<file path="src/rtl/seg_scan_driver_pkg.sv">
// seg_scan_driver_pkg: shared 7-segment display types and hex glyph table
//   seg_t   : segment byte in output bit order {dp,g,f,e,d,c,b,a}, active-high
//   HEX_SEG : glyphs for nibbles 0..F as {g,f,e,d,c,b,a}, indexed by nibble value
package seg_scan_driver_pkg;
    localparam int DIGITS = 8;
    typedef struct packed {
        logic       dp;
        logic [6:0] gfedcba;
    } seg_t;
    localparam logic [15:0][6:0] HEX_SEG = {
        7'h71, 7'h79, 7'h5E, 7'h39, 7'h7C, 7'h77, 7'h6F, 7'h7F,
        7'h07, 7'h7D, 7'h6D, 7'h66, 7'h4F, 7'h5B, 7'h06, 7'h3F
    };
endpackage

</file>
<file path="src/rtl/seg_hex_decode.sv">
// seg_hex_decode: combinational hex nibble to 7-segment glyph
//   nibble_i : hex digit 0..F
//   seg_o    : {g,f,e,d,c,b,a}, active-high
module seg_hex_decode
    import seg_scan_driver_pkg::*;
(
    input  logic [3:0] nibble_i,
    output logic [6:0] seg_o
);
    assign seg_o = HEX_SEG[nibble_i];
endmodule

</file>
<file path="src/rtl/seg_scan_driver.sv">
// seg_scan_driver: multiplexed 8-digit hex display scanner with blanking and zero suppression
//   clk         : system clock
//   rst         : asynchronous active-low reset
//   display_num : eight hex digits, digit i at [4i+3:4i], latched once per frame
//   zero_blank  : leading-zero suppression enable, sampled live
//   an          : one-hot digit enable (or all-zero), registered
//   seg         : {dp,g,f,e,d,c,b,a}, registered, dp always 0
//   frame_done  : one-cycle pulse on the cycle the new frame word is latched
module seg_scan_driver
    import seg_scan_driver_pkg::*;
#(
    parameter int SCAN_DIV     = 100000,
    parameter int BLANK_CYCLES = 2000
) (
    input  logic               clk,
    input  logic               rst,
    input  logic [31:0]        display_num,
    input  logic               zero_blank,
    output logic [DIGITS-1:0]  an,
    output logic [7:0]         seg,
    output logic               frame_done
);
    localparam int PW = $clog2(SCAN_DIV);
    logic [PW-1:0]     p_q, p_d;
    logic [2:0]        k_q, k_d;
    logic [31:0]       shadow_q, shadow_d;
    logic [DIGITS-1:0] an_q, an_d;
    seg_t              seg_q, seg_d;
    logic [6:0]        dec;
    logic              wrap, lit;
    seg_hex_decode u_dec (
        .nibble_i (shadow_q[{k_q, 2'b00} +: 4]),
        .seg_o    (dec)
    );
    assign wrap       = p_q == PW'(SCAN_DIV - 1);
    assign frame_done = wrap && k_q == 3'd7;
    always_comb begin
        p_d      = wrap ? '0 : p_q + 1'b1;
        k_d      = wrap ? k_q + 3'd1 : k_q;
        shadow_d = frame_done ? display_num : shadow_q;
        // a digit is dark while blanking, or when it and every digit left of it is zero
        lit      = p_q >= PW'(BLANK_CYCLES) &&
                   !(zero_blank && k_q != 3'd0 && (shadow_q >> {k_q, 2'b00}) == 32'd0);
        an_d     = lit ? DIGITS'(1) << k_q : '0;
        seg_d    = lit ? seg_t'{dp: 1'b0, gfedcba: dec} : '0;
    end
    always_ff @(posedge clk or negedge rst) begin
        if (!rst) begin
            p_q      <= '0;
            k_q      <= '0;
            shadow_q <= '0;
            an_q     <= '0;
            seg_q    <= '0;
        end else begin
            p_q      <= p_d;
            k_q      <= k_d;
            shadow_q <= shadow_d;
            an_q     <= an_d;
            seg_q    <= seg_d;
        end
    end
    assign an  = an_q;
    assign seg = seg_q;
endmodule

</file>
<file path="config.mk">
export PLATFORM = ihp-sg13g2
export DESIGN_NAME = seg_scan_driver
export DESIGN_NICKNAME = d
export VERILOG_FILES = /design/src/rtl/seg_scan_driver_pkg.sv /design/src/rtl/seg_hex_decode.sv /design/src/rtl/seg_scan_driver.sv
export SDC_FILE = /design/constraint.sdc
export NUM_CORES = 1
export LEC_CHECK = 0
export BUFFER_PORTS_ARGS = -buffer_cell sg13g2_buf_4
export CORE_MARGIN = 35
export CORE_UTILIZATION = 57
export CTS_CLUSTER_SIZE = 8
export DETAILED_ROUTE_END_ITERATION = 6
export PLACE_DENSITY_LB_ADDON = 0.05
export SLEW_MARGIN = 20
export SYNTH_ARGS = -nofsm -noshare
export SYNTH_HDL_FRONTEND = slang
export SYNTH_SLANG_ARGS = --single-unit
</file>
<file path="constraint.sdc">
create_clock -name clk -period 1.6 [get_ports clk]
set_input_delay 0.16 -clock clk [delete_from_list [all_inputs] [get_ports clk]]
set_output_delay 0.16 -clock clk [all_outputs]
set_load 0.01 [all_outputs]
</file>
* After elaboration in Yosys (flattened, before gate mapping)
Memories as Yosys holds them, arrays and structs flattened.
Cells that the tools add are included.
** Storage, ports and cells
- Register bits after elaboration :: 67
- Latch bits :: 0
- Bits in writable memories :: 0
- Memory bits (read-only) :: 112
- Input bits :: 35
- Output and inout port bits :: 17
- Word-level logic and storage cells :: 26
- Memories :: 1
** Memory list
- (no name shown) :: depth 16, width 7, read ports 1, clocked after Yosys merged registers in 0, wr ports 0, RTL line seg_hex_decode.sv:10 : assign seg_o = HEX_SEG[nibble_i];
** Cells by class
- Add/subtract/negate cells :: 2
- Multiply operators :: 0
- Div/mod/pow operators :: 0
- Order comparisons :: 2
- Eq/ne operators :: 2
- Shift operators :: 3
- Muxes and demuxes :: 4
- Bitwise operators :: 0
- Reductions and logical operators :: 7
** Operator list (number)
- $logic_not A32 Y1 :: 1
- $shiftx A32 B6 Y4 :: 1
- $shr A32 B5 Y32 :: 1
- $add A17 B1 Y17 const B :: 1
- $eq A17 B17 Y1 const B :: 1
- $ge A17 B11 Y1 const B :: 1
- $mux W17 :: 1
- $mux W7 :: 2
- $mux W8 :: 1
- $shl A1 B3 Y8 const A :: 1
- $lt A4 B5 Y1 const B :: 1
- $logic_and A1 B1 Y1 :: 4
- $add A3 B1 Y3 const B :: 1
- $eq A3 B3 Y1 const B :: 1
- $reduce_bool A3 Y1 :: 1
- $logic_not A1 Y1 :: 1

* Longest topological paths before layout
Gate-level depths: netlist of the first run.
- Depth in word-level cells :: 6
- Mapped depth :: 9
- Gate-level depth less buffers :: 6

* Cells and area by module
From an unflattened synthesis of the first run, not the netlist that was laid out.
** Unflattened totals
- Cells, all modules :: 301
- Area, all modules :: 6156.1 µm²
** By module, submodules not included
- seg_scan_driver :: times used 1, cells each 266, area an instance 5793.4 µm², seq. area each 3282.2 µm²
- seg_hex_decode :: times used 1, cells each 35, area an instance 362.8 µm², seq. area each 0.0 µm²

* Least setup slack after synthesis of the first run
Ideal clock, no wire load.
- Kind :: reg2reg
- From :: reg p_q[11]
- To :: reg shadow_q[31]
- Setup time :: 0.118 ns
- Arrival time :: 1.309 ns
- Data required time :: 1.482 ns
- Path slack :: 0.173 ns
- Stages on the path, launching flop included :: 9
- Buffers on the path :: 2
- Period minus slack after synthesis :: 1.427 ns
- Cells stage by stage :: dfrbpq_1 or4_1 nor2_1 nand4_1 nor3_2 nand4_1 buf_4 buf_8 mux2_1
** Between the ends
- Longest elaborated chain between the ends :: 2
** Ends and longest elaborated chain
- from (decl) :: RTL line seg_scan_driver.sv:24 : logic [PW-1:0] p_q, p_d;
- from (signal assigned) :: RTL line seg_scan_driver.sv:55 : p_q <= p_d;
- $eq A17 B17 Y1 :: RTL line seg_scan_driver.sv:35 : assign wrap = p_q == PW'(SCAN_DIV - 1);
- $logic_and A1 B1 Y1 :: RTL line seg_scan_driver.sv:36 : assign frame_done = wrap && k_q == 3'd7;
- to (signal assigned) :: RTL line seg_scan_driver.sv:57 : shadow_q <= shadow_d;
- to (decl) :: RTL line seg_scan_driver.sv:26 : logic [31:0] shadow_q, shadow_d;
Every way passes these cells.
A chain may end at the register's enable or synchronous reset.

* Worst setup path in the final report of the first run
- From :: reg p_q[13]
- To :: out frame_done
** Between the ends
- Longest elaborated chain between the ends :: 2
** Ends and longest elaborated chain
- $eq A17 B17 Y1 :: RTL line seg_scan_driver.sv:35
- $logic_and A1 B1 Y1 :: RTL line seg_scan_driver.sv:36
- to (decl) :: RTL line seg_scan_driver.sv:21 : output logic frame_done
Every way passes these cells.

==> impl_metrics.ini, run 1 <==
[setup_path]
start_kind = flip-flop
worstSetupPathType = reg2out
critPathMaxFanout = 2
r2r_end = seg[4]
critPathRequiredTime_ns = 1.44
worstPathArrival_ns = 1.42
ff2ff_path_depth = 9
r2r_slack_ns = 0.11
rr_startpoint = k_q[1]
endpoint_kind = output port

[sta]
max-slew-margin-rel_pct = 87.2
setup_viol_count_final = 0
drv_fanout = 1
fin_crit_ns = 1.58
fmax_mhz = 632
slew_viol_final = 0
final_hold_viol_count = 0
fin_skew_ns = 0.00353
min_period_over_period_pct = 98.9
worst_pin_slew_ns = 0.321
rsz0062_at_grt = yes

[final_layout]
antenna_cells = 0
multiInputGateArea_um2 = 2530
seq_area_um2 = 3290
layout.nets = 447
stdcell_count = 423
drive_gt1_share_pct = 20.1
fillCellCount = 403
area_growth_pct = 30.2

[clock_tree]
clock_latency_ns = 0.33
clock_sinks = 67
cts_tree = built
htree_num_levels = 4
clockBufferDepth = 2
cts-root-buf = buf_4
numCtsBuffers = 17
cts.clk_slew.worst_paths_ns = 0.03

[logic_synthesis]
synth-main-ff-cell = dfrbpq_1
syn_inst = 289
synth_area_leaders = dfrbpq_1 54%, mux2_1 13%, mux4_1 4.4%
synth_area_um2 = 6070
synth.most_common_cell = dfrbpq_1
synth_seq_cells = 67
seq_area_frac_synth_pct = 54.1
yosys-top-cells-count = 67 x dfrbpq_1, 42 x mux2_1, 19 x nor2_1, 15 x nor4_1, 14 x nand2_1
syn-mean-instance-area_um2 = 21.0
synth_warnings = 1
synth_nets = 324
synth_largest_area_cell = dfrbpq_1
yosysUniqueCellTypes = 31
synth_top_area_share_pct = 54.1

[run_status]
violations = fanout limit
status = finished with violations

[placement]
placedCellCount = 361
place_hpwl_um = 8820
io_buffers = 50
gp_congestion = 0.501

[detailed_routing]
wl_metal3_um = 4990
ant_nets = 0
num_vias = 2585
wl_metal2_um = 6510
firstDrtPassIters = 4
wl_per_cell_um = 27.8
wl_metal4_um = 228
wirelength_um = 11700
drc = 0
drt_iter0_drc = 101
viasPerCell = 6.11

[floorplan]
dieWidth_um = 173
die_area_um2 = 30000
start_util_pct = 60.1
taps = 0
fp-row-count = 26
ios = 52
core-area_um2 = 10100
die_y_um = 173

[pwr]
ir_drop_mv = 4.80
p_per_area_nw_per_um2 = 471
power_leakage_nw = 204
power.total_w = 0.00372

[hold_path]
worstHoldStart = display_num[5]
hold_class = in2reg
whs_endpoint = shadow_q[5]
hold_depth = 2

[global_route]
grt_pass1_vias = 2655
grt_pass1_wl_um = 17300
antenna_found_initial = 0
overflow = 0
track_usage_pct = 5.11
grt_max_degree = 17

[job]
cap_violations = 0
[worst max path at each step]
stage	startpoint	endpoint	depth (start not counted)
after floorplan	p_q[11]	shadow_q[31]	8
after global placement	p_q[11]	frame_done	9
after detailed placement	k_q[1]	seg[5]	9
after CTS	p_q[11]	frame_done	9
after global routing	p_q[12]	frame_done	9
final	p_q[13]	frame_done	9
[power by group]
group          switching [W]  internal, W
clock               0.000472     0.000777
combinational      0.0000642     0.000113
sequential         0.0000295      0.00227
[registers in the layout, summed over array words and instances, names as in the netlist]
| name | count |
|---|---|
| shadow_q | 32 |
| p_q | 17 |
| an | 8 |
| seg | 7 |
| k_q | 3 |
[cell families (layout without fill, tap and decap cells)]
kind of cell	count (synthesis)	count (layout)	share of synthesized area (%)
and+or+nand+nor	96	96	14.6
DFF	67	67	54.1
muxes	49	49	17.0
AOI/OAI and AO/OA	30	30	5.20
buffers and inverters	26	160	4.30
xor gates and xnor gates	20	20	4.78
other	1	1	0.120
[final cells by class]
type / instances / area share, %
inverter: 9 / 0.781
sequential: 67 / 41.6
timing repair buffer: 121 / 19.6
multi-input combinational: 195 / 32.1
clock buffer: 17 / 4.96
clock inverter: 13 / 0.896
tie: 1 / 0.0918
[layout by cell type, fill, tap and decap left out]
cell type      count
nand2_1           14
buf_16             1
mux4_1             7
and2_1             3
nor4_1            15
or2_2              1
nor3_1            10
a22oi_1            2
dfrbpq_1          64
nor2_1            18
and4_1             1
buf_8             20
inv_1             21
buf_2              3
buf_4             52
dlygate4sd3_1     21
nor2b_2            1
nor3_2             2
a21oi_1            9
nand3_1           10
o21ai_1           11
nand3b_1           2
nor2_2             1
dfrbpq_2           3
xnor2_1           13
tielo              1
xor2_1             7
nand4_1            6
or4_1              2
inv_8              1
or2_1              1
a221oi_1           6
nor2b_1            3
nand2b_1           5
buf_1             41
and3_1             1
a21o_1             2
mux2_1            42
[critical path, cell delays in order (launching register included)]
cell	delay, ns
dfrbpq_2	0.18
or4_1	0.23
nor2_2	0.05
nand4_1	0.13
nor3_2	0.11
nand4_1	0.12
buf_4	0.12
buf_16	0.07
inv_8	0.02
buf_8	0.06
[routing by layer]
layer | up-vias | share of wire (%) | global-route usage [%]
Metal1 | 1369 | - | -
Metal2 | 1162 | 55 | 12.8
Metal3 | 52 | 42 | 8.11
Metal4 | 2 | 1.9 | 0
Metal5 | - | 0.094 | 0
[repair_timing]
| item | CTS | global route |
|---|---|---|
| hold endpoints to repair | 0 | 21 |
| endpoints found under the setup margin | 1 | 38 |
| setup buffers | 13 | 1 |
| hold buffers | 0 | 21 |
| gates resized for setup | 11 | 8 |
| pin swaps | 5 | 2 |
[per-stage QoR]
stage | cell area, um^2 | setup TNS [ns] | util [%] | hold WS, ns | setup slack [ns]
CTS | 7530 | -0.0447 | 74.6 | 0.00326 | -0.0447
floorplan | 6070 | 0 | - | 0.257 | 0.173
finish | 7900 | 0 | 78.3 | 0.0182 | 0.0179
global route | 7900 | -0.0931 | 78.3 | 0.000784 | -0.0931
detailed placement | 6910 | 0 | 68.5 | 0.281 | 0.0970
global placement | 6910 | 0 | 68.5 | 0.271 | 0.140
Note: power is estimated with default switching activity, not from simulation.
==> run 2: changes to the inputs <==
--- a/config.mk
+++ b/config.mk
@@ -10,7 +10,7 @@
 export CORE_UTILIZATION = 57
 export CTS_CLUSTER_SIZE = 8
 export DETAILED_ROUTE_END_ITERATION = 6
-export PLACE_DENSITY_LB_ADDON = 0.05
+export PLACE_DENSITY_LB_ADDON = 0.08
 export SLEW_MARGIN = 20
 export SYNTH_ARGS = -nofsm -noshare
 export SYNTH_HDL_FRONTEND = slang
==> run 2 against run 1 <==
  * Total power rose by 0.12%
  * Die area unchanged
  * Via count up 1.4%
  * Largest cell class unchanged
  * The flow finishes with violations (fanout limit, setup timing)
  * First-iteration DRC count up 9.9%
  * Worst hold slack improved by 0.0023 ns
  * Clock-buffer cell count unchanged
  * Critical endpoint unchanged
  * Register-to-register slack got worse by 0.04 ns
  * Cell area grew 0.51%
  * Sequential share of layout area shrank 0.19 points
  * Worst setup slack worse by 0.062 ns
  * Combinational power is 4% higher
  * Critical path depth did not move
==> impl_metrics.ini, run 2 (synthesis gave the netlist of run 1 again) <==
[run_status]
status = finished with violations
violations = fanout limit, setup timing

[pwr]
ir_drop_mv = 5.00
power_leakage_nw = 201
combPwrFrac_pct = 4.9
p_per_area_nw_per_um2 = 469
power.switching_w = 0.000565
power_frac_clock_pct = 33.5
pwr-share-seq_pct = 61.6
switching_share_pct = 15.2
p_int_w = 0.00316

[detailed_routing]
wl_metal2_um = 6050
viasPerCell = 6.07
wl_per_cell_um = 26.6
num_vias = 2621
drt_iter0_drc = 111
firstDrtPassIters = 5
wirelength_um = 11500
drc = 0
wl_metal4_um = 402
wl_metal3_um = 5030
ant_nets = 0

[floorplan]
dieWidth_um = 173
die_area_um2 = 30000
taps = 0
core-area_um2 = 10100
ios = 52
fp-row-count = 26
start_util_pct = 60.1
die_y_um = 173

[setup_path]
worstPathArrival_ns = 1.48
path_delay_family = simple AND/OR/NAND/NOR gates
ff2ff_path_depth = 9
cp.buffers_inverters = 4
r2r_slack_ns = 0.07
cp_slowest_stage_delay_ns = 0.23
critPathMaxFanout = 2
worstSetupPathType = reg2out
worstSetupStartpoint = p_q[14]
r2r_end = shadow_q[15]
rr_startpoint = p_q[14]
critPathRequiredTime_ns = 1.44
start_kind = flip-flop
endpoint_kind = output port
crit_chain = or4_1 > nor2_2 > nand4_1 > nor3_2 > nand4_1 > buf_4 > buf_8 > inv_4 > buf_8
slowest_stage = or4_1

[sta]
final_hold_viol_count = 0
fin_tns_setup_ns = -0.0442
drv_fanout = 1
fin_skew_ns = 0.00410
rsz0062_at_grt = yes
slew_viol_final = 0
fin_crit_ns = 1.64
fmax_mhz = 608
layout_setup_ws_ns = -0.0442
max-slew-margin-rel_pct = 87.3
min_period_over_period_pct = 103
setup_viol_count_final = 1
worst_pin_slew_ns = 0.319

[clock_tree]
htree_num_levels = 4
cts_tree = built
clockBufferDepth = 2
clock_sinks = 67
cts.clk_slew.worst_paths_ns = 0.03
numCtsBuffers = 17
cts-root-buf = buf_4
clock_latency_ns = 0.33

[placement]
io_buffers = 50
dp_slack_ns = 0.0911
gp_congestion = 0.503
place_hpwl_um = 8550

[global_route]
overflow = 0
antenna_found_initial = 0
grt_pass1_wl_um = 17000
grt_max_degree = 17
track_usage_pct = 4.99
grt_pass1_vias = 2622

[final_layout]
layout.nets = 456
largest_reg_flops = 32
largest-register = shadow_q
area_growth_pct = 30.9
drive_gt1_share_pct = 19.7
antenna_cells = 0
final_cell_mix = 63 x dfrbpq_1, 57 x buf_4, 46 x buf_1, 42 x mux2_1, 24 x dlygate4sd3_1
final_common_cell = dfrbpq_1

[hold_path]
hold_depth = 2
hold_class = in2reg
whs_endpoint = shadow_q[23]
worstHoldStart = display_num[23]

[job]
cap_violations = 0
==> run 2: cell types whose count changed in the layout (fill, tap and decap cells not counted), sizes merged <==
cell and delta:
dlygate4sd3 +3, buf +6
==> run 2: power groups by stage <==
stage                     Clock (W)  Sequential (W)  Combinational (W)
after global routing        0.00133         0.00230           0.000198
after CTS                   0.00127         0.00230           0.000146
after global placement            0         0.00231           0.000143
after detailed placement          0         0.00232           0.000145
final                       0.00125         0.00230           0.000184
after floorplan                   0         0.00230          0.0000623
==> run 2: metal layers <==
metal | GRT usage (%) | share of wire [%] | up-vias
Metal5 | 0 | 0 | -
Metal4 | 0 | 3.5 | 0
Metal3 | 8.26 | 44 | 56
Metal2 | 12.1 | 53 | 1187
Metal1 | - | - | 1378
==> run 2: how the worst max path moves through the flow <==
| stage | endpoint | slack (ns) | cells past startpoint |
|---|---|---|---|
| finish | frame_done | -0.04 | 9 |
| global route | frame_done | -0.17 | 9 |
| CTS | frame_done | -0.07 | 9 |
| detailed placement | an[3] | 0.09 | 9 |
| global placement | an[3] | 0.11 | 9 |
| floorplan | shadow_q[31] | 0.17 | 8 |
==> run 2: stage by stage <==
stage | area (um^2) | utilization, % | instances | hold slack (ns) | total power, W
after global placement | 6960 | 68.9 | 370 | 0.271 | 0.00246
final | 7940 | 78.7 | 432 | 0.0205 | 0.00373
after detailed placement | 6960 | 68.9 | 370 | 0.274 | 0.00246
after CTS | 7520 | 74.4 | 407 | 0.00514 | 0.00371
after floorplan | 6070 | - | 289 | 0.257 | 0.00237
after global routing | 7940 | 78.7 | 432 | 0.00142 | 0.00383
==> run 2: what timing repair did <==
action / in CTS / in global routing
endpoints found under the hold margin: 0 / 24
endpoints found under the setup margin: 1 / 40
hold buffers: 0 / 24
setup buffers: 7 / 1
resized for setup: 10 / 7
pin swaps: 5 / 4
==> run 2: area by class of cell <==
cell class | instances | area [um^2]
clock buffers | 17 | 392
clock inverters | 13 | 70.8
fillers | 414 | 2150
inverters | 9 | 54.4
multi-input cells | 195 | 2520
flip-flops and latches | 67 | 3290
tie cells | 1 | 7.26
repair buffers | 130 | 1600
==> run 3: changes to the inputs <==
--- a/config.mk
+++ b/config.mk
@@ -7,10 +7,10 @@
 export LEC_CHECK = 0
 export BUFFER_PORTS_ARGS = -buffer_cell sg13g2_buf_4
 export CORE_MARGIN = 35
-export CORE_UTILIZATION = 57
+export CORE_UTILIZATION = 47
 export CTS_CLUSTER_SIZE = 8
 export DETAILED_ROUTE_END_ITERATION = 6
-export PLACE_DENSITY_LB_ADDON = 0.08
+export PLACE_DENSITY_LB_ADDON = 0.12
 export SLEW_MARGIN = 20
 export SYNTH_ARGS = -nofsm -noshare
 export SYNTH_HDL_FRONTEND = slang
==> run 3 against run 2 <==
  * The run ends with fanout limit unresolved
  * Register-to-register slack barely moved
  * Routed wire length rose by 0.97%
  * First-iteration DRC count fell by 14%
  * Clock skew barely moved
  * Flip-flop and latch count did not move
  * Cell count fell by 3.2%
  * Die area rose by 12%
  * Clock power barely moved
  * Critical path type unchanged
  * Largest cell class unchanged
==> impl_metrics.ini, run 3 (synthesis gave the netlist of run 1 again) <==
[run_status]
status = finished with violations
violations = fanout limit

[sta]
fin_tns_setup_ns = 0
setup_viol_count_final = 0
fmax_mhz = 639
worst_pin_slew_ns = 0.271
fin_skew_ns = 0.00438
min_period_over_period_pct = 97.8
slew_viol_final = 0
rsz0062_at_grt = yes
final_hold_viol_count = 0
whs_ns = 0.0206
layout_setup_ws_ns = 0.0345
fin_crit_ns = 1.57
drv_fanout = 1
max-slew-margin-rel_pct = 89.2

[floorplan]
ios = 52
die_y_um = 184
dieWidth_um = 184
taps = 0
fp-row-count = 29
start_util_pct = 48.9
die_area_um2 = 33700
core-area_um2 = 12400

[job]
cap_violations = 0

[clock_tree]
numCtsBuffers = 17
clock_latency_ns = 0.33
clock_sinks = 67
cts-root-buf = buf_4
cts.clk_slew.worst_paths_ns = 0.03
clockBufferDepth = 2
htree_num_levels = 4
cts_tree = built

[detailed_routing]
drc = 0
wirelength_um = 11600
routed.top_layer = Metal4
wl_metal2_um = 6280
firstDrtPassIters = 5
wl_per_cell_um = 27.7
wl_metal3_um = 5180
viasPerCell = 5.98
wl_metal4_um = 125
ant_nets = 0
drt_iter0_drc = 95
num_vias = 2500

[global_route]
grt_pass1_vias = 2691
overflow = 0
grt_pass1_wl_um = 17700
antenna_found_initial = 0
grt_max_degree = 17
track_usage_pct = 4.67

[hold_path]
worstHoldStart = display_num[2]
whs_endpoint = shadow_q[2]
hold_class = in2reg
hold_depth = 2

[placement]
gp_congestion = 0.495
io_buffers = 50
dp_slack_ns = 0.0601
place_hpwl_um = 8690

[final_layout]
largest-register = shadow_q
final_cell_mix = 65 x dfrbpq_1, 54 x buf_4, 42 x mux2_1, 35 x buf_1, 21 x inv_1
largest_reg_flops = 32
layout.nets = 442
antenna_cells = 0
area_growth_pct = 28.4
final_common_cell = dfrbpq_1
drive_gt1_share_pct = 19.9

[setup_path]
endpoint_kind = output port
rr_startpoint = p_q[13]
worstPathArrival_ns = 1.41
ff2ff_path_depth = 9
r2r_end = shadow_q[22]
critPathRequiredTime_ns = 1.44
worstSetupPathType = reg2out
r2r_slack_ns = 0.08
critPathMaxFanout = 2
start_kind = flip-flop

[pwr]
ir_drop_mv = 7.23
p_per_area_nw_per_um2 = 478
power_leakage_nw = 344
## run 3: cell types whose count changed in the layout (fill, tap and decap cells not counted)
cell           before  now
buf_1              46   35
dlygate4sd3_1      24   20
buf_2               2    5
buf_4              57   54
dfrbpq_1           63   65
dfrbpq_2            4    2
buf_8              18   19
inv_2               0    1
inv_4               1    0
or2_1               1    2
or2_2               1    0
## run 3: what timing repair did
action | CTS | global route
hold buffers | 0 | 20
gates resized for setup | 8 | 5
setup buffers | 9 | 1
setup endpoints to repair | 1 | 35
endpoints found under the hold margin | 0 | 20
pin swaps | 5 | 2
## run 3: per-layer routing
metal   vias up  GRT usage, %
Metal5        -             0
Metal4        0             0
Metal3       21          7.99
Metal2     1130          11.0
Metal1     1349             -
## run 3: through the flow
| step | std cells | power, W | area (um^2) | utilization, % |
|---|---|---|---|---|
| 2_1_floorplan | 289 | 0.00237 | 6070 | - |
| 3_3_place_gp | 362 | 0.00246 | 6910 | 55.7 |
| 3_5_place_dp | 362 | 0.00246 | 6910 | 55.7 |
| 4_1_cts | 400 | 0.00372 | 7470 | 60.1 |
| 5_1_grt | 418 | 0.00383 | 7790 | 62.8 |
| 6_report | 418 | 0.00372 | 7790 | 62.8 |
## run 3: how the worst max path moves through the flow
stage	startpoint	endpoint	slack [ns]	depth (start not counted)
global placement	p_q[14]	shadow_q[18]	0.06	8
global route	p_q[13]	frame_done	-0.13	8
floorplan	p_q[11]	shadow_q[31]	0.17	8
detailed placement	p_q[14]	shadow_q[26]	0.06	8
finish	p_q[13]	frame_done	0.03	8
CTS	p_q[13]	frame_done	-0.02	8
## run 3: report_power, final
part | switching, W | internal, W
clock network | 0.000474 | 0.000777
logic | 0.0000649 | 0.000112
registers | 0.0000286 | 0.00227
## run 3: cell type report
cell class | instances | area (um^2)
Clock buffer | 17 | 392
Clock inverter | 13 | 70.8
Fill cell | 635 | 4620
Inverter | 9 | 50.8
Multi-Input combinational cell | 195 | 2520
Sequential cell | 67 | 3290
Tie cell | 1 | 7.26
Timing Repair Buffer | 116 | 1470
## run 3: worst max-delay path, cell delays in order, from the launching register on
cell	delay, ns
dfrbpq_1	0.18
or4_1	0.23
nor2_2	0.05
nand4_1	0.15
nor3_2	0.11
nand4_1	0.14
buf_4	0.12
inv_2	0.03
buf_8	0.07
